--- src/rtl/itcm_arb_if.sv ---
// itcm_arb_if: IFU/LSU request-response channels plus the ITCM RAM port around the arbiter
//   slave  : arbiter side (takes requests and ram_dout, drives readies, responses and RAM controls)
//   master : environment side (requesters and RAM model)
interface itcm_arb_if #(parameter int AW = 14, DW = 32, MW = 4);
  logic          ifu_req_valid, ifu_req_ready, ifu_rsp_valid;
  logic [AW-1:0] ifu_req_addr;
  logic [DW-1:0] ifu_rsp_rdata;
  logic          lsu_req_valid, lsu_req_ready, lsu_req_we, lsu_rsp_valid;
  logic [AW-1:0] lsu_req_addr;
  logic [DW-1:0] lsu_req_wdata, lsu_rsp_rdata;
  logic [MW-1:0] lsu_req_wem;
  logic          ram_we;
  logic [AW-1:0] ram_addr;
  logic [DW-1:0] ram_din, ram_dout;
  logic [MW-1:0] ram_wem;
  modport slave (
    input  ifu_req_valid, ifu_req_addr, lsu_req_valid, lsu_req_addr, lsu_req_we,
           lsu_req_wdata, lsu_req_wem, ram_dout,
    output ifu_req_ready, ifu_rsp_valid, ifu_rsp_rdata, lsu_req_ready, lsu_rsp_valid,
           lsu_rsp_rdata, ram_we, ram_addr, ram_din, ram_wem
  );
  modport master (
    output ifu_req_valid, ifu_req_addr, lsu_req_valid, lsu_req_addr, lsu_req_we,
           lsu_req_wdata, lsu_req_wem, ram_dout,
    input  ifu_req_ready, ifu_rsp_valid, ifu_rsp_rdata, lsu_req_ready, lsu_rsp_valid,
           lsu_rsp_rdata, ram_we, ram_addr, ram_din, ram_wem
  );
endinterface

--- src/rtl/itcm_arb_ctrl.sv ---
// itcm_arb_ctrl: LSU-priority arbiter with IFU starvation guard in front of a single-port ITCM RAM
//   clk, rst : clock and asynchronous active-high reset
//   bus      : itcm_arb_if.slave carrying IFU/LSU request-response channels and RAM port
module itcm_arb_ctrl #(
  parameter int AW = 14,
  parameter int DW = 32,
  parameter int MW = 4,
  parameter int STARVE_MAX = 4
) (
  input logic clk,
  input logic rst,
  itcm_arb_if.slave bus
);
  typedef enum logic [1:0] {NONE, IFU, LSU} owner_t;
  owner_t owner, owner_nxt;
  logic [3:0] starve_cnt, starve_nxt;
  logic [AW-1:0] held_addr;
  logic gi, gl, lw;
  always_comb begin
    gl = bus.lsu_req_valid && !rst && !(bus.ifu_req_valid && starve_cnt == 4'(STARVE_MAX));
    gi = bus.ifu_req_valid && !rst && !gl;
    lw = gl && bus.lsu_req_we;
    owner_nxt = gl ? LSU : gi ? IFU : NONE;
    starve_nxt = (!bus.ifu_req_valid || gi) ? 4'd0
               : (gl && starve_cnt != 4'(STARVE_MAX)) ? starve_cnt + 4'd1 : starve_cnt;
  end
  always_ff @(posedge clk or posedge rst) begin
    if (rst) begin
      owner <= NONE;
      starve_cnt <= '0;
      held_addr <= '0;
    end else begin
      owner <= owner_nxt;
      starve_cnt <= starve_nxt;
      held_addr <= bus.ram_addr;
    end
  end
  assign bus.ifu_req_ready = gi;
  assign bus.lsu_req_ready = gl;
  // Without a grant the address register keeps the RAM pointed at the last access so ram_dout stays stable.
  assign bus.ram_addr = gl ? bus.lsu_req_addr : gi ? bus.ifu_req_addr : held_addr;
  assign bus.ram_we = lw;
  assign bus.ram_din = lw ? bus.lsu_req_wdata : '0;
  assign bus.ram_wem = lw ? bus.lsu_req_wem : '0;
  assign bus.ifu_rsp_valid = owner == IFU;
  assign bus.lsu_rsp_valid = owner == LSU;
  assign bus.ifu_rsp_rdata = bus.ram_dout;
  assign bus.lsu_rsp_rdata = bus.ram_dout;
endmodule

--- src/flat_wrapper.sv ---
// flat-port wrapper written by rule: the top's interface ports become plain ports
module itcm_arb_ctrl_flat 
#(
  parameter int AW = 14,
  parameter int DW = 32,
  parameter int MW = 4,
  parameter int STARVE_MAX = 4
)
  (clk, rst, bus_ifu_req_valid, bus_ifu_req_addr, bus_lsu_req_valid, bus_lsu_req_addr, bus_lsu_req_we, bus_lsu_req_wdata, bus_lsu_req_wem, bus_ram_dout, bus_ifu_req_ready, bus_ifu_rsp_valid, bus_ifu_rsp_rdata, bus_lsu_req_ready, bus_lsu_rsp_valid, bus_lsu_rsp_rdata, bus_ram_we, bus_ram_addr, bus_ram_din, bus_ram_wem);
  itcm_arb_if #(.AW(AW), .DW(DW), .MW(MW)) bus_i ();
  input logic clk;
  input logic rst;
  input wire logic [$bits(bus_i.ifu_req_valid)-1:0] bus_ifu_req_valid;
  input wire logic [$bits(bus_i.ifu_req_addr)-1:0] bus_ifu_req_addr;
  input wire logic [$bits(bus_i.lsu_req_valid)-1:0] bus_lsu_req_valid;
  input wire logic [$bits(bus_i.lsu_req_addr)-1:0] bus_lsu_req_addr;
  input wire logic [$bits(bus_i.lsu_req_we)-1:0] bus_lsu_req_we;
  input wire logic [$bits(bus_i.lsu_req_wdata)-1:0] bus_lsu_req_wdata;
  input wire logic [$bits(bus_i.lsu_req_wem)-1:0] bus_lsu_req_wem;
  input wire logic [$bits(bus_i.ram_dout)-1:0] bus_ram_dout;
  output wire logic [$bits(bus_i.ifu_req_ready)-1:0] bus_ifu_req_ready;
  output wire logic [$bits(bus_i.ifu_rsp_valid)-1:0] bus_ifu_rsp_valid;
  output wire logic [$bits(bus_i.ifu_rsp_rdata)-1:0] bus_ifu_rsp_rdata;
  output wire logic [$bits(bus_i.lsu_req_ready)-1:0] bus_lsu_req_ready;
  output wire logic [$bits(bus_i.lsu_rsp_valid)-1:0] bus_lsu_rsp_valid;
  output wire logic [$bits(bus_i.lsu_rsp_rdata)-1:0] bus_lsu_rsp_rdata;
  output wire logic [$bits(bus_i.ram_we)-1:0] bus_ram_we;
  output wire logic [$bits(bus_i.ram_addr)-1:0] bus_ram_addr;
  output wire logic [$bits(bus_i.ram_din)-1:0] bus_ram_din;
  output wire logic [$bits(bus_i.ram_wem)-1:0] bus_ram_wem;
  assign bus_i.ifu_req_valid = bus_ifu_req_valid;
  assign bus_i.ifu_req_addr = bus_ifu_req_addr;
  assign bus_i.lsu_req_valid = bus_lsu_req_valid;
  assign bus_i.lsu_req_addr = bus_lsu_req_addr;
  assign bus_i.lsu_req_we = bus_lsu_req_we;
  assign bus_i.lsu_req_wdata = bus_lsu_req_wdata;
  assign bus_i.lsu_req_wem = bus_lsu_req_wem;
  assign bus_i.ram_dout = bus_ram_dout;
  assign bus_ifu_req_ready = bus_i.ifu_req_ready;
  assign bus_ifu_rsp_valid = bus_i.ifu_rsp_valid;
  assign bus_ifu_rsp_rdata = bus_i.ifu_rsp_rdata;
  assign bus_lsu_req_ready = bus_i.lsu_req_ready;
  assign bus_lsu_rsp_valid = bus_i.lsu_rsp_valid;
  assign bus_lsu_rsp_rdata = bus_i.lsu_rsp_rdata;
  assign bus_ram_we = bus_i.ram_we;
  assign bus_ram_addr = bus_i.ram_addr;
  assign bus_ram_din = bus_i.ram_din;
  assign bus_ram_wem = bus_i.ram_wem;
  itcm_arb_ctrl #(.AW(AW), .DW(DW), .MW(MW), .STARVE_MAX(STARVE_MAX)) u_core (.clk(clk), .rst(rst), .bus(bus_i));
endmodule
--- config.mk ---
export PLATFORM = ihp-sg13g2
export DESIGN_NAME = itcm_arb_ctrl_flat
export DESIGN_NICKNAME = d
export VERILOG_FILES = /design/src/rtl/itcm_arb_if.sv /design/src/rtl/itcm_arb_ctrl.sv /design/src/flat_wrapper.sv
export SDC_FILE = /design/constraint.sdc
export NUM_CORES = 1
export LEC_CHECK = 0
export BUFFER_PORTS_ARGS = -buffer_cell sg13g2_buf_2
export CAP_MARGIN = 15
export CORE_UTILIZATION = 31
export DETAILED_ROUTE_END_ITERATION = 7
export GPL_TIMING_DRIVEN = 1
export PLACE_DENSITY_LB_ADDON = 0.2
export SYNTH_ARGS = -nofsm -noshare
export SYNTH_HDL_FRONTEND = slang
export SYNTH_SLANG_ARGS = --single-unit
--- constraint.sdc ---
create_clock -name clk -period 1.1 [get_ports clk]
set_clock_uncertainty 0.1 [all_clocks]
set_input_delay 0.055 -clock clk [delete_from_list [all_inputs] [get_ports clk]]
set_output_delay 0.055 -clock clk [all_outputs]
set_load 0.02 [all_outputs]
--- ihp-sg13g2_excerpts/config.mk ---
# From ihp-sg13g2/config.mk (excerpt)
# The design's config.mk overrides what is set with ?=.
export DONT_USE_CELLS += \
sg13g2_lgcp_1 \
sg13g2_sighold \
sg13g2_slgcp_1 \
sg13g2_dfrbp_2
export MIN_ROUTING_LAYER    ?= Metal2
export MAX_ROUTING_LAYER    ?= Metal5
--- ihp-sg13g2_excerpts/tech.lef ---
# From ihp-sg13g2/lef/sg13g2_tech.lef (excerpt)
LAYER Metal2
  TYPE ROUTING ;
  DIRECTION VERTICAL ;
  PITCH 0.48 ;
  WIDTH 0.20 ;
END Metal2
LAYER Metal3
  TYPE ROUTING ;
  DIRECTION HORIZONTAL ;
  PITCH 0.42 ;
  WIDTH 0.20 ;
END Metal3
LAYER Metal4
  TYPE ROUTING ;
  DIRECTION VERTICAL ;
  PITCH 0.48 ;
  WIDTH 0.20 ;
END Metal4
LAYER Metal5
  TYPE ROUTING ;
  DIRECTION HORIZONTAL ;
  PITCH 0.42 ;
  WIDTH 0.20 ;
END Metal5
# From ihp-sg13g2/lef/sg13g2_stdcell.lef (excerpt)
SITE CoreSite
  CLASS CORE ;
  SIZE 0.48 BY 3.78 ;
END CoreSite
--- ihp-sg13g2_excerpts/setRC.tcl ---
# From ihp-sg13g2/setRC.tcl (excerpt)
# kohm/um and pF/um, for estimates until the routed wires are extracted.
set_layer_rc -layer Metal2 -resistance 2.53519E-03 -capacitance 1.69121E-04
set_layer_rc -layer Metal3 -resistance 1.54329E-03 -capacitance 1.82832E-04
set_layer_rc -layer Metal4 -resistance 6.31424E-04 -capacitance 1.66454E-04
set_layer_rc -layer Metal5 -resistance 6.84051E-04 -capacitance 8.57431E-05
set_wire_rc -signal -resistance 2.07259E-03 -capacitance 1.73072E-04
set_wire_rc -clock -resistance 2.48603E-03 -capacitance 1.44812E-04
--- ihp-sg13g2_excerpts/cells.lib ---
/* An excerpt, not the whole library; the values are those that the flow read. It holds, for a
   selection of cell families, the type with the most instances after synthesis of the first run. It
   also covers part of the worst setup path after synthesis of the first run. Some of that path's
   arcs have their delay table, with only the index points near the path's slews and loads. Of an
   arc's conditions, only those that set its delay on the path are kept. Further tables are
   examples, with their first few index points only. Other cells, attributes and tables are omitted.
   */
/* ihp-sg13g2/lib/sg13g2_stdcell_typ_1p20V_25C.lib */
library (sg13g2_stdcell_typ_1p20V_25C) {
  delay_model : table_lookup;
  capacitive_load_unit (1,pf);
  leakage_power_unit : "1pW";
  time_unit : "1ns";
  voltage_unit : "1V";
  nom_temperature : 25;
  nom_voltage : 1.2;
  operating_conditions (sg13g2_stdcell_typ_1p20V_25C) {
    process : 1;
    temperature : 25;
    voltage : 1.2;
  }
  power_lut_template (POWER_7x7ds1) {
    variable_1 : input_transition_time;
    variable_2 : total_output_net_capacitance;
  }
  lu_table_template (TIMING_DELAY_7x7ds1) {
    variable_1 : input_net_transition;
    variable_2 : total_output_net_capacitance;
  }
  power_lut_template (passive_POWER_7x1ds1) {
    variable_1 : input_transition_time;
  }
  cell (sg13g2_a221oi_1) {
    area : 14.5152;
    pin (Y) {
      direction : "output";
      function : "!((A1*A2)+(B1*B2)+C1)";
      timing () {
        related_pin : "B1";
        timing_sense : negative_unate;
        timing_type : combinational;
        when : "(A1 * !A2 * B2 * !C1)";
        cell_rise (TIMING_DELAY_7x7ds1) {
          index_1 ("0.0186, 0.0966");
          index_2 ("0.001, 0.0234");
          values ( \
            "0.0954356, 0.296232", \
            "0.122105, 0.32595" \
          );
        }
      }
    }
    pin (A1) {
      direction : "input";
      capacitance : 0.00296655;
    }
    pin (A2) {
      direction : "input";
      capacitance : 0.00300247;
    }
    pin (B1) {
      direction : "input";
      capacitance : 0.00292453;
    }
    pin (B2) {
      direction : "input";
      capacitance : 0.00302059;
    }
    pin (C1) {
      direction : "input";
      capacitance : 0.0028559;
    }
  }
  cell (sg13g2_and2_1) {
    area : 9.072;
    cell_leakage_power : 137.61;
    pin (X) {
      direction : "output";
      function : "(A*B)";
    }
    pin (A) {
      direction : "input";
      capacitance : 0.00254256;
    }
    pin (B) {
      direction : "input";
      capacitance : 0.00253612;
    }
  }
  cell (sg13g2_and3_2) {
    area : 12.7008;
    pin (X) {
      direction : "output";
      function : "(A*B*C)";
      timing () {
        related_pin : "C";
        timing_sense : positive_unate;
        timing_type : combinational;
        cell_rise (TIMING_DELAY_7x7ds1) {
          index_1 ("0.0186, 0.0966");
          index_2 ("0.001, 0.0468");
          values ( \
            "0.125011, 0.213921", \
            "0.155033, 0.24422" \
          );
        }
      }
    }
    pin (A) {
      direction : "input";
      capacitance : 0.00255446;
    }
    pin (B) {
      direction : "input";
      capacitance : 0.00252396;
    }
    pin (C) {
      direction : "input";
      capacitance : 0.00252784;
    }
  }
  cell (sg13g2_buf_1) {
    area : 7.2576;
    cell_leakage_power : 110.317;
    pin (X) {
      direction : "output";
      function : "A";
      internal_power () {
        related_pin : "A";
        rise_power (POWER_7x7ds1) {
          index_1 ("0.0186, 0.0966, 0.174");
          index_2 ("0.001, 0.0234, 0.039");
          values ( \
            "0.00571442, 0.00612442, 0.00611389", \
            "0.00544305, 0.00577911, 0.00585591", \
            "0.00548104, 0.00572757, 0.00573619" \
          );
        }
      }
    }
    pin (A) {
      direction : "input";
      capacitance : 0.00226339;
    }
  }
  cell (sg13g2_buf_8) {
    area : 23.5872;
    pin (X) {
      direction : "output";
      function : "A";
      timing () {
        related_pin : "A";
        timing_sense : positive_unate;
        timing_type : combinational;
        cell_fall (TIMING_DELAY_7x7ds1) {
          index_1 ("0.0186, 0.0966");
          index_2 ("0.001, 0.1872, 0.312");
          values ( \
            "0.0630408, 0.128584, 0.164302", \
            "0.100198, 0.166951, 0.202729" \
          );
        }
      }
    }
    pin (A) {
      direction : "input";
      capacitance : 0.00856578;
    }
  }
  cell (sg13g2_dfrbpq_1) {
    area : 48.9888;
    cell_leakage_power : 510.516;
    pin (Q) {
      direction : "output";
      function : "IQ";
    }
    pin (CLK) {
      direction : "input";
      capacitance : 0.00276968;
      internal_power () {
        rise_power (passive_POWER_7x1ds1) {
          index_1 ("0.0186, 0.0966, 0.174");
          values ( \
            "0.0110468, 0.0106605, 0.0106869" \
          );
        }
      }
    }
    pin (D) {
      direction : "input";
      capacitance : 0.00141962;
    }
    pin (RESET_B) {
      direction : "input";
      capacitance : 0.00508666;
    }
    ff (IQ,IQN) {
      clear : "RESET_B'";
      clocked_on : "CLK";
      next_state : "D";
    }
  }
  cell (sg13g2_inv_1) {
    area : 5.4432;
    cell_leakage_power : 63.0032;
    pin (Y) {
      direction : "output";
      function : "!(A)";
    }
    pin (A) {
      direction : "input";
      capacitance : 0.00286745;
    }
  }
  cell (sg13g2_nor2_2) {
    area : 10.8864;
    pin (Y) {
      direction : "output";
      function : "!(A+B)";
      timing () {
        related_pin : "B";
        timing_sense : negative_unate;
        timing_type : combinational;
        cell_fall (TIMING_DELAY_7x7ds1) {
          index_1 ("0.0186, 0.0966");
          index_2 ("0.001, 0.0234, 0.039");
          values ( \
            "0.0197571, 0.0476104, 0.0650549", \
            "0.0386333, 0.0870498, 0.10944" \
          );
        }
      }
    }
    pin (A) {
      direction : "input";
      capacitance : 0.00580332;
    }
    pin (B) {
      direction : "input";
      capacitance : 0.00560432;
    }
  }
}
======== Yosys cells after proc, flatten, opt, wreduce, memory -nomap -nowiden ========
Index checks and enable logic that the tools add are counted.
storage, ports and cells
  bits in registers ....................... 20
  bits of input ports ..................... 101
  output and inout bits ................... 119
  word-level logic and storage cells ...... 29
operators by class
  $add $sub $neg .......................... 1
  equal/unequal tests ..................... 4
  mux-type cells .......................... 8
  reduce and logical (&&, ||, !) cells .... 13
operators by type and width
  cell                                                                   count
  32-bit two-way mux                                                     1
  14-bit two-way mux                                                     2
  4-bit two-way mux                                                      3
  1-bit logical AND                                                      7
  4-bit by 1-bit adder with 4-bit output, second input constant          1
  4-bit by 3-bit equality test with 1-bit output, second input constant  1
  1-bit zero test                                                        4
  4-bit by 3-bit != test with 1-bit output, second input constant        1
  2-bit by 1-bit equality test with 1-bit output, second input constant  1
  2-bit equality test, second input constant                             1
  2-bit two-way mux                                                      1
  2-bit nonzero test                                                     1
  1-bit logical OR                                                       1
  1-bit two-way mux                                                      1

======== Depth between registers and ports, before layout ========
Gate-level depths: netlist of the first run.
  depth after elaboration ................. 8
  mapped depth ............................ 6
  gate-level depth less buffers ........... 4

======== Least setup slack after synthesis of the first run ========
OpenSTA, ideal clock, no wires.
  path type ............................... register to register
  start point ............................. register u_core.starve_cnt[2]
  end point ............................... register u_core.held_addr[10]
  library setup time ...................... 217 ps
  arrival ................................. 949 ps
  required time ........................... 783 ps
  setup slack ............................. -166 ps
  cell stages (with the launch flop) ...... 6
  buffers on the path ..................... 1
  period minus slack after synthesis ...... 1266 ps
  cell sequence ........................... dfrbpq_1 nor2b_2 and3_2 nor2_2 buf_8 a221oi_1
on the way
  word-level cells in the longest chain between the ends .. 8
ends and longest elaborated chain
  item                                              RTL line             text
  from (decl)                                       itcm_arb_ctrl.sv:16  logic [3:0] starve_cnt, starve_nxt;
  from (signal assigned)                            itcm_arb_ctrl.sv:34  starve_cnt <= starve_nxt;
  4-bit by 3-bit equality test with 1-bit output *  itcm_arb_ctrl.sv:20  gl = bus.lsu_req_valid && !rst && !(bus.ifu_req_valid && starve_cnt == 4'(STARVE_MAX));
  1-bit logical AND *                               itcm_arb_ctrl.sv:20
  1-bit zero test *                                 itcm_arb_ctrl.sv:20
  1-bit logical AND *                               itcm_arb_ctrl.sv:20
  named net bus_lsu_req_ready                       flat_wrapper.sv:24   output wire logic [$bits(bus_i.lsu_req_ready)-1:0] bus_lsu_req_ready;
  1-bit zero test                                   itcm_arb_ctrl.sv:21  gi = bus.ifu_req_valid && !rst && !gl;
  1-bit logical AND                                 itcm_arb_ctrl.sv:21
  14-bit two-way mux                                itcm_arb_ctrl.sv:41  assign bus.ram_addr = gl ? bus.lsu_req_addr : gi ? bus.ifu_req_addr : held_addr;
  14-bit two-way mux *                              itcm_arb_ctrl.sv:41
  named net bus_ram_addr[10]                        flat_wrapper.sv:28   output wire logic [$bits(bus_i.ram_addr)-1:0] bus_ram_addr;
  to (signal assigned)                              itcm_arb_ctrl.sv:35  held_addr <= bus.ram_addr;
  to (decl)                                         itcm_arb_ctrl.sv:17  logic [AW-1:0] held_addr;
Mark *: on every way through the listed nets, which the timed path passes. The rest lies on a longest branch.
A chain may end at the register's enable or synchronous reset.

======== Final worst setup path of the first run ========
  start point ............................. register u_core.starve_cnt[2]
  end point ............................... output bus_ram_addr[2]
on the way
  word-level cells in the longest chain between the ends .. 8
ends and longest elaborated chain
  item                                              RTL line
  4-bit by 3-bit equality test with 1-bit output *  itcm_arb_ctrl.sv:20
  1-bit logical AND *                               itcm_arb_ctrl.sv:20
  1-bit zero test *                                 itcm_arb_ctrl.sv:20
  1-bit logical AND *                               itcm_arb_ctrl.sv:20
  1-bit zero test                                   itcm_arb_ctrl.sv:21
  1-bit logical AND                                 itcm_arb_ctrl.sv:21
  14-bit two-way mux                                itcm_arb_ctrl.sv:41
  14-bit two-way mux *                              itcm_arb_ctrl.sv:41
  to (decl)                                         flat_wrapper.sv:28
Every way passes the cells marked *; elsewhere a longest branch is shown, timed or not.

======== The excerpt's cells in the synthesized netlist of the first run ========
cells by type
  cell                           count  total area (um^2)
  buf_1                          64     464.5
  and2_1                         37     335.7
  inv_1                          33     179.6
  dfrbpq_1                       20     979.8
  a221oi_1                       15     217.7
  buf_8                          6      141.5
  nor2_2                         2      21.8
  and3_2                         1      12.7
  types not in the excerpt (15)  41     370.1
  total                          219    2723.4

======== Slew, load and delay along the worst setup path after synthesis of the first run ========
OpenSTA, ideal clock, no wires.
launch
  path type ............................... register to register
  clock arrival at the launching flip-flop .. 0.0000 ns
arcs
  cell      timing arc  edges         input slew (ns)  fanout  load capacitance (pF)  arc delay (ns)  output arrival (ns)
  dfrbpq_1  CLK -> Q    rise -> rise  0.0000           6       0.0179                 0.1964          0.1964
  nor2b_2   B_N -> Y    rise -> rise  0.0820           3       0.0119                 0.1416          0.3380
  and3_2    C -> X      rise -> rise  0.0745           2       0.0115                 0.1669          0.5050
  nor2_2    B -> Y      rise -> fall  0.0505           6       0.0231                 0.0632          0.5682
  buf_8     A -> X      fall -> fall  0.0536           11      0.0478                 0.0964          0.6646
  a221oi_1  B1 -> Y     fall -> rise  0.0343           2       0.0214                 0.2843          0.9489
at the end point
  arrival ................................. 0.9489 ns
  required time ........................... 0.7826 ns
  setup slack ............................. -0.1663 ns

==> results of run 1 <==
[cells in the final DEF, fill, tap and decap left out, drive strengths merged]
| cell | n |
|---|---|
| nand3 | 2 |
| nand2 | 1 |
| a21oi | 7 |
| and2 | 37 |
| inv | 33 |
| nor4 | 1 |
| dfrbpq | 20 |
| nor3 | 4 |
| nor2 | 20 |
| dlygate4sd3 | 26 |
| nand2b | 2 |
| nor2b | 3 |
| buf | 169 |
| and3 | 1 |
| a22oi | 1 |
| o21ai | 1 |
| a221oi | 15 |
[logic make-up (layout without fill, tap and decap cells)]
kind of cell | count (synthesis) | count (layout)
buffers and inverters | 104 | 228
and+or+nand+nor | 71 | 71
AOI/OAI and AO/OA | 24 | 24
DFF | 20 | 20
[through the flow]
stage / area [sq um] / TNS (ns) / hold slack [ns] / setup WS, ns
final: 4720 / -7.38 / 0.0100 / -0.229
after global routing: 4720 / -11.95 / 0.00237 / -0.295
after CTS: 4290 / -8.16 / 0.00198 / -0.180
after detailed placement: 3460 / -0.00361 / 0.0101 / -0.00361
after global placement: 3460 / 0 / 0.0101 / 0.0108
after floorplan: 2730 / -1.38 / 0.0612 / -0.141
[worst max-delay path: cells and delay by family, from the launching register on]
family                 cells  cell delay [ns]
DFF                        1             0.18
and+or+nand+nor            3             0.37
buffers and inverters      2             0.25
AOI/OAI and AO/OA          1             0.18
[worst min-delay path by stage]
stage,start,to,slack [ns],cells past startpoint
floorplan,bus_lsu_req_valid,u_core.starve_cnt[2]$_DFFE_PP0P_,0.06,2
global placement,bus_ram_dout[24],bus_ifu_rsp_rdata[24],0.01,0
detailed placement,bus_ram_dout[24],bus_ifu_rsp_rdata[24],0.01,0
CTS,rst,u_core.starve_cnt[2]$_DFFE_PP0P_,0.002,3
global route,rst,u_core.starve_cnt[2]$_DFFE_PP0P_,0.002,3
finish,bus_ram_dout[24],bus_ifu_rsp_rdata[24],0.01,0
[power breakdown]
group	internal, mW	total (mW)	switching [mW]
Clock	0.198	0.362	0.164
Combinational	0.294	0.520	0.226
Sequential	1.04	1.06	0.0125
[layout make-up]
cell class              instances  area (sq um)
fillers                       454          3720
repair buffers                187          2520
flip-flops and latches         20           982
multi-input cells              95           953
inverters                      33           180
clock buffers                   8          94.3
[sequential cells by signal, indices dropped and copies added, names as in the netlist]
register,flops
u_core.starve_cnt,4
u_core.owner,2
u_core.held_addr,14
[metal layers]
metal | part of all wire, % | wire length (um)
Metal2 | 64 | 5530
Metal3 | 35 | 3070
Metal4 | 1.0 | 89
Metal5 | 0 | 0
[repair_timing]
action	CTS	global route
hold endpoints to repair	14	0
resized for setup	21	35
pin swaps	14	32
hold buffers	26	0
setup buffers	8	8
setup endpoints to repair	52	57
==> results by group, run 1 <==
STA
  – Final-report hold violation count: 0
  – Slew Limit Fails: 0
  – Unrepaired setup endpoints after global routing: true
  – Tmin final: about 1.3 ns
  – Max_slew headroom: between 90 and 100%
  – Final worst slack: -0.229 ns
  – Max-fanout violation count: 0
  – Period utilization: 121%
  – Final setup violation count: 56
  – Actual slew at the worst max-slew pin: 0.176 ns
  – Fmax: 752 MHz

CTS
  – CTS tree: done
  – Clk Latency, worst-skew pair: around 0.19 ns
  – Clock Path Buffers: 2
  – Root buf cell: buf_4
  – Clock transition at path regs: ~0.040 ns
  – CTS sink count: 20
  – # H-tree levels: 2
  – CTS Buf Count: 5

Setup path
  – Cell Chain, Critical Path: nor2b_2 > and3_2 > nor2_2 > buf_8 > a221oi_1 > buf_2
  – R2R Path Start: u_core.starve_cnt[2]$_DFFE_PP0P_
  – Max stage delay cell, worst path: dfrbpq_2
  – Capturing point of the worst reg2reg path: u_core.held_addr[2]$_DFF_PP0_
  – WP data arrival: about 1.2 ns
  – Element type at the critical path start: flip-flop
  – Flop2flop setup slack: -0.06 ns
  – Critical Path Max Stage Delay: 0.18 ns
  – Worst Setup SP: u_core.starve_cnt[2]$_DFFE_PP0P_
  – Kind of critical path: reg -> out
  – Worst Reg2Reg Path Length in Cells: 6
  – Worst setup endpoint: bus_ram_addr[2]
  – Critical Path Fanout Max: 6
  – Crit end category: primary output
  – Worst path required time: ~0.94 ns

Global route
  – Number of global-route vias before repair: 1688
  – Largest net degree at the start of global routing: 9
  – Global route hottest layer: Metal2
  – Total track usage: about 6.6%
  – Metal2 usage: 18.8%
  – First-pass GRT wire length: 11900 um
  – Initial antenna violation count: 0
  – Metal3 Use GR: between 8 and 9%
  – GRT overflow: 0
  – Grt Metal4 use: less than 1%

Layout
  – Ant diodes: 0
  – Finished Core Util: a little under three fifths
  – Synthesis-to-finish area growth: 73.5%
  – Non-filler cells in the finished layout: 343
  – Nets: around 440
  – Share of cells above drive strength 1: between 40 and 50%

Min path
  – Tightest Hold Check Type: in -> out

Synth
  – Post-synth top area share: 36.0%
  – Seq cells post-synth: 20
  – Commonest cells in the netlist: 64 x buf_1, 37 x and2_1, 33 x inv_1, 20 x dfrbpq_1, 18 x nor2_1
  – Prevailing post-synth register cell: dfrbpq_1
  – Xor/xnor cell area share of the yosys netlist: 0%
  – Mapped Area: about 2700 sq um
  – Synth warn: 1
  – Syn Area/Cell: approximately 12 sq um
  – Synth area leaders: dfrbpq_1 36%, buf_1 17%, and2_1 12%
  – Post-Syn Nets: between 300 and 400
  – Post-synth cell types: 23
  – Top-count cell post-synth: buf_1
  – Main combinational cell family by area after synthesis: buffers and inverters
  – Yosys top cell by area: dfrbpq_1
  – Compound-cell area share of the yosys netlist: a little under an eighth
  – Simple-gate share of the synthesized area: 23.6%
  – Post-synthesis mux area share: 0%
  – Cells after synthesis: around 220
  – Seq/Total Area, Yosys: 36.0%

Detailed routing
  – Initial DRC Count: 99
  – Wire per inst: 25.3 um
  – Via Count: between 1500 and 2000
  – DR DRC count: 0
  – 1st-pass router iterations: 4
  – Vias per inst: ~4.9
  – Routed wire length: between 8000 and 9000 um
  – Antenna-violating nets left: 0

Floorplanning
  – Core area: about 8400 sq um
  – # rows: 24
  – Die Ht: 129 um
  – Top-Level Pins: 220
  – Die area: about 17000 sq um
  – Well Taps: 0
  – Initial Utilization: ~32%
  – Chip Width: between 100 and 150 um

Outcome
  – Failing checks: negative setup slack
  – Status: finished, violations left

Power
  – Static leakage: between 200 and 300 nW
  – Cell Pwr Density: between 400 and 500 nW/um^2
  – Pwr Total: roughly 1.9 mW
  – VDD IR max: about 5.7 mV

Placement
  – Placed Cells: 296
  – GP Congestion: 0.497
  – PortBufs: 123
  – Hpwl dp: between 6000 and 7000 um

Run
  – Total of max-cap violations: 0
Note: power is estimated with default switching activity, not from simulation.
==> inputs of run 2 (changes only) <==
--- a/config.mk
+++ b/config.mk
@@ -9,7 +9,7 @@
 export CAP_MARGIN = 15
 export CORE_UTILIZATION = 31
 export DETAILED_ROUTE_END_ITERATION = 7
-export GPL_TIMING_DRIVEN = 1
+export GPL_TIMING_DRIVEN = 0
 export PLACE_DENSITY_LB_ADDON = 0.2
 export SYNTH_ARGS = -nofsm -noshare
 export SYNTH_HDL_FRONTEND = slang
==> results by group, run 2 (synthesis results as in run 1) <==
STA
  – Unrepaired setup endpoints after global routing: true
  – Tmin final: 1.39 ns (+0.0575 ns)
  – Final setup violation count: 64 (+14%)
  – TNS Setup: -10.81 ns (-3.43 ns)
  – Fmax: 721 MHz (-4.1%)
  – Final-report hold violation count: 0 (unchanged)
  – Actual slew at the worst max-slew pin: 0.239 ns (+0.0623 ns)
  – Period utilization: 126% (+5.2 points)
  – Max-fanout violation count: 0 (unchanged)
  – Max_slew headroom: 90.5% (-2.5 points)
  – Slew Limit Fails: 0 (unchanged)
  – Final worst slack: -0.287 ns (-0.0575 ns)

Setup path
  – Worst Reg2Reg Path Length in Cells: 7 (+1)
  – WP data arrival: 1.23 ns (+0.06 ns)
  – Crit end category: primary output
  – Worst path required time: 0.94 ns (about the same)
  – Element type at the critical path start: flip-flop
  – Critical Path Fanout Max: 7 (+1)
  – Kind of critical path: reg -> out

Layout
  – Storage cell area: 987 sq um (+0.55%)
  – Non-Filler Cell Area, Final: 6180 sq um (+31%)
  – Share of cells above drive strength 1: 50.4% (+4.7 points)
  – Biggest regs: u_core.held_addr (14), u_core.starve_cnt (4), u_core.owner (2)
  – Synthesis-to-finish area growth: 127%
  – Area taken by multi-input logic gates: 962 sq um (+0.95%)
  – Most common cell after layout, fill and taps aside: buf_2
  – Most frequent cells in the layout: 153 x buf_2, 81 x buf_1, 43 x buf_8
  – Fill cell count: 383 (-16%)
  – Ant diodes: 0 (unchanged)
  – Non-filler cells in the finished layout: 466 (+36%)
  – Nets: 566 (+28%)
  – Max FFs per register: 14 (unchanged)
  – Biggest register: u_core.held_addr

CTS
  – CTS tree: done
  – Clk Latency, worst-skew pair: 0.19 ns (about the same)
  – CTS Buf Count: 5 (unchanged)
  – Clock Path Buffers: 2 (unchanged)
  – CTS sink count: 20 (unchanged)
  – # H-tree levels: 2 (unchanged)
  – Root buf cell: buf_4
  – Clock transition at path regs: 0.05 ns (about the same)

Detailed routing
  – 1st-pass router iterations: 4 (unchanged)
  – DR WL Metal4: 592 um (+570%)
  – Wire per inst: 27.1 um (+7.1%)
  – Metal2 WL: 7370 um (+33%)
  – Antenna-violating nets left: 0 (unchanged)
  – DR DRC count: 0 (unchanged)
  – DR WL Metal3: 4690 um (+53%)
  – Routed wire length: 12600 um (+46%)
  – Via Count: 2168 (+29%)
  – Initial DRC Count: 124 (+25%)
  – Vias per inst: 4.65 (-5.2%)

Power
  – Pwr Total: 2.24 mW (+15%)
  – Static leakage: 228 nW (-22%)
  – VDD IR max: 2.99 mV (-47%)
  – Cell Pwr Density: 362 nW/um^2 (-12%)

Global route
  – Number of global-route vias before repair: 2139 (+27%)
  – Total track usage: 9.56% (+3.0 points)
  – Initial antenna violation count: 0 (unchanged)
  – First-pass GRT wire length: 17000 um (+43%)
  – GRT overflow: 0 (unchanged)
  – Largest net degree at the start of global routing: 9 (unchanged)

Floorplanning
  – Die area: 16600 sq um (unchanged)
  – # rows: 24 (unchanged)
  – Die Ht: 129 um (unchanged)
  – Chip Width: 129 um (unchanged)
  – Core area: 8450 sq um (unchanged)
  – Well Taps: 0 (unchanged)
  – Initial Utilization: 32.2% (unchanged)
  – Top-Level Pins: 220 (unchanged)

Placement
  – Hpwl dp: 9120 um (+45%)
  – GP Congestion: 0.495 (-0.46%)
  – PortBufs: 187 (+52%)
  – Placed standard-cell area: 4490 sq um (+30%)
  – Placed Cells: 416 (+41%)

Outcome
  – Status: finished, violations left
  – Failing checks: negative setup slack

Run
  – Total of max-cap violations: 0 (unchanged)

Min path
  – WHS Path Cells: 4 (+4)
  – Tightest Hold Check Type: in -> reg
-- run 2: cell count changes in the layout (fill, tap and decap cells not counted), sizes merged --
cell / change
buf: +128
dlygate4sd3: -5
-- run 2: per-stage QoR --
step                hold WS (ns)  util [%]  setup slack (ns)
detailed placement         0.149      53.2            -0.380
CTS                      0.00835      71.0            -0.279
global placement           0.146      52.3           -0.0733
global route              0.0243      73.2            -0.382
finish                    0.0157      73.2            -0.287
floorplan                 0.0612         -            -0.141
-- run 2: power breakdown --
part,switching (mW),total [mW],internal (mW)
Sequential,0.0129,1.06,1.05
Clock,0.174,0.372,0.198
Combinational,0.365,0.810,0.444
-- run 2: worst paths after layout --
kind | start | endpoint | slack, ns
hold / removal | bus_lsu_req_addr[10] | u_core.held_addr[10]$_DFF_PP0_ | 0.02
setup reg to reg | u_core.starve_cnt[3]$_DFFE_PP0P_ | u_core.held_addr[11]$_DFF_PP0_ | -0.10
max in group asynchronous | rst | u_core.owner[0]$_DFF_PP0_ | 0.35
setup / recovery | u_core.starve_cnt[3]$_DFFE_PP0P_ | bus_ram_addr[11] | -0.29
hold reg to reg | u_core.held_addr[1]$_DFF_PP0_ | u_core.held_addr[1]$_DFF_PP0_ | 0.22
min in group asynchronous | rst | u_core.starve_cnt[1]$_DFFE_PP0P_ | 0.25
-- run 2: layout make-up --
class                      instances  area share, %
timing repair buffer             240           53.4
sequential                        20           16.0
clock buffer                       8           1.53
inverter                          33           2.90
buffer                            70           10.6
multi-input combinational         95           15.6
-- run 2: worst max-delay path, cell delays in order, from the launching register on --
cell and delay, ns:
dfrbpq_2 0.20, nor2_2 0.11, and3_2 0.18, nor2_2 0.05
buf_8 0.08, buf_16 0.07, a221oi_1 0.19, buf_2 0.16
-- run 2: per-layer routing --
layer / GRT usage (%) / vias up / part of all wire, %
Metal5: 0 / - / 0
Metal2: 27.1 / 969 / 58
Metal4: 1.15 / 0 / 4.7
Metal3: 12.0 / 65 / 37
Metal1: - / 1134 / -
-- run 2: repair_timing --
action	4_1_cts	5_1_grt
setup buffers	34	12
resized for setup	77	29
hold buffers	21	0
pin swaps	44	15
hold endpoints to repair	11	0
endpoints found under the setup margin	63	67
==> inputs of run 3 (changes only) <==
--- a/config.mk
+++ b/config.mk
@@ -7,10 +7,12 @@
 export LEC_CHECK = 0
 export BUFFER_PORTS_ARGS = -buffer_cell sg13g2_buf_2
 export CAP_MARGIN = 15
+export CORE_ASPECT_RATIO = 0.5
 export CORE_UTILIZATION = 31
 export DETAILED_ROUTE_END_ITERATION = 7
 export GPL_TIMING_DRIVEN = 0
 export PLACE_DENSITY_LB_ADDON = 0.2
+export SKIP_LAST_GASP = 1
 export SYNTH_ARGS = -nofsm -noshare
 export SYNTH_HDL_FRONTEND = slang
 export SYNTH_SLANG_ARGS = --single-unit
==> results by group, run 3 (synthesis results as in run 1) <==
Outcome
  – Status: finished, violations left
  – Failing checks: negative setup slack

Detailed routing
  – 1st-pass router iterations: 4 (unchanged)
  – Initial DRC Count: 144 (+16%)
  – Vias per inst: 5.01 (+7.7%)
  – Wire per inst: 30.4 um (+12%)
  – Metal2 WL: 7750 um (+5.2%)
  – Antenna-violating nets left: 0 (unchanged)
  – DR WL Metal3: 6510 um (+39%)
  – DR WL Metal4: 630 um (+6.4%)
  – Routed wire length: 14900 um (+18%)
  – Via Count: 2455 (+13%)
  – DR DRC count: 0 (unchanged)

Setup path
  – Capturing point of the worst reg2reg path: u_core.starve_cnt[0]$_DFFE_PP0P_
  – Element type at the critical path start: flip-flop
  – Flop2flop setup slack: -0.18 ns (-0.08 ns)
  – Crit end category: primary output
  – Critical Path Fanout Max: 8 (+1)
  – Worst path required time: 0.94 ns (about the same)
  – Worst Reg2Reg Path Length in Cells: 12 (+5)
  – Kind of critical path: reg -> out
  – WP data arrival: 1.22 ns (about the same)
  – R2R Path Start: u_core.starve_cnt[2]$_DFFE_PP0P_

Placement
  – Placed Cells: 417 (+0.24%)
  – Placed standard-cell area: 4500 sq um (+0.16%)
  – GP Congestion: 0.678 (+37%)
  – PortBufs: 187 (unchanged)
  – Hpwl dp: 10500 um (+15%)
  – Place WS: -0.302 ns (+0.0773 ns)

CTS
  – Clock transition at path regs: 0.04 ns (about the same)
  – Clock Path Buffers: 2 (unchanged)
  – Clk Latency, worst-skew pair: 0.18 ns (about the same)
  – CTS tree: done
  – # H-tree levels: 2 (unchanged)
  – CTS sink count: 20 (unchanged)
  – CTS Buf Count: 5 (unchanged)
  – Root buf cell: buf_4

Floorplanning
  – Top-Level Pins: 220 (unchanged)
  – Core area: 8480 sq um (+0.41%)
  – Well Taps: 0 (unchanged)
  – # rows: 17 (-29%)
  – Die Ht: 101 um (-21%)
  – Initial Utilization: 32.1% (-0.13 points)
  – Die area: 17000 sq um (+2.4%)
  – Chip Width: 168 um (+30%)

Global route
  – Global route hottest layer: Metal2
  – Metal3 Use GR: 16.1% (+4.0 points)
  – Metal2 usage: 26.7% (-0.40 points)
  – Initial antenna violation count: 0 (unchanged)
  – Grt Metal4 use: 0.135% (-1.0 points)
  – First-pass GRT wire length: 19400 um (+14%)
  – Largest net degree at the start of global routing: 9 (unchanged)
  – GRT overflow: 0 (unchanged)
  – Number of global-route vias before repair: 2240 (+4.7%)
  – Total track usage: 10.4% (+0.84 points)

STA
  – Fmax: 729 MHz (+1.1%)
  – Slew Limit Fails: 0 (unchanged)
  – Tmin final: 1.37 ns (-0.0147 ns)
  – Max_slew headroom: 90.0% (-0.44 points)
  – TNS Setup: -11.79 ns (-0.983 ns)
  – Actual slew at the worst max-slew pin: 0.250 ns (+0.0109 ns)
  – Final setup violation count: 65 (+1.6%)
  – Final worst slack: -0.272 ns (+0.0147 ns)
  – Final-report hold violation count: 0 (unchanged)
  – Hold_ws: 0.0376 ns (+0.0220 ns)
  – Period utilization: 125% (-1.3 points)
  – Max-fanout violation count: 0 (unchanged)
  – Unrepaired setup endpoints after global routing: true

Power
  – VDD IR max: 3.40 mV (+14%)
  – Pwr Total: 2.26 mW (+0.92%)
  – Static leakage: 226 nW (-0.67%)
  – Cell Pwr Density: 354 nW/um^2 (-2.3%)

Layout
  – Finished Core Util: 75.3% (+2.1 points)
  – Fill cell count: 337 (-12%)
  – Synthesis-to-finish area growth: 134%
  – Non-Filler Cell Area, Final: 6380 sq um (+3.3%)
  – Max FFs per register: 14 (unchanged)
  – Most frequent cells in the layout: 153 x buf_2, 100 x buf_1, 44 x buf_8
  – Most common cell after layout, fill and taps aside: buf_2
  – Share of cells above drive strength 1: 48.0% (-2.5 points)
  – Non-filler cells in the finished layout: 490 (+5.2%)
  – Ant diodes: 0 (unchanged)
  – Nets: 590 (+4.2%)
  – Biggest regs: u_core.held_addr (14), u_core.starve_cnt (4), u_core.owner (2)
  – Biggest register: u_core.held_addr

Min path
  – Tightest Hold Check Type: in -> reg
  – Hold_sp: rst
  – WHS Path Cells: 3 (-1)
  – Hold endpoint: u_core.starve_cnt[0]$_DFFE_PP0P_

Run
  – Total of max-cap violations: 0 (unchanged)
## run 3: what timing repair did
action	4_1_cts	5_1_grt
hold buffers	27	0
setup buffers	15	28
setup endpoints to repair	63	67
pin swaps	52	17
hold endpoints to repair	14	0
gates resized for setup	81	15
## run 3: cell type report
class | count | area, sq um | share of cell area (%)
Buffer | 69 | 590 | 9.24
Timing Repair Buffer | 265 | 3570 | 55.9
Clock buffer | 8 | 94.3 | 1.48
Sequential cell | 20 | 987 | 15.5
Inverter | 33 | 180 | 2.81
Multi-Input combinational cell | 95 | 963 | 15.1
## run 3: report_power, final
group	switching [mW]	total (mW)	internal [mW]
combinational	0.380	0.834	0.454
clock	0.169	0.367	0.198
sequential	0.0130	1.06	1.05
## run 3: worst max-delay path by stage
stage / startpoint / endpoint / slack [ns] / depth (start not counted)
final: u_core.starve_cnt[3]$_DFFE_PP0P_ / bus_ram_addr[11] / -0.27 / 7
after global routing: u_core.starve_cnt[3]$_DFFE_PP0P_ / bus_ram_addr[11] / -0.34 / 8
after CTS: u_core.starve_cnt[2]$_DFFE_PP0P_ / bus_ram_addr[7] / -0.25 / 7
after detailed placement: u_core.starve_cnt[0]$_DFFE_PP0P_ / bus_ram_din[28] / -0.30 / 9
after global placement: u_core.starve_cnt[0]$_DFFE_PP0P_ / bus_ram_addr[10] / -0.06 / 6
after floorplan: u_core.starve_cnt[2]$_DFFE_PP0P_ / u_core.held_addr[10]$_DFF_PP0_ / -0.14 / 5
## run 3: per-layer routing
layer   vias up  part of all wire (%)
Metal3      115                    44
Metal4        4                   4.2
Metal2     1150                    52
Metal1     1186                     -
Metal5        -                 0.047
## run 3: critical path: stages, from the launching register on
cell	delay [ns]
dfrbpq_2	0.20
nor2_2	0.09
and3_2	0.18
nor2_2	0.06
buf_8	0.09
buf_16	0.07
a221oi_1	0.18
buf_2	0.16
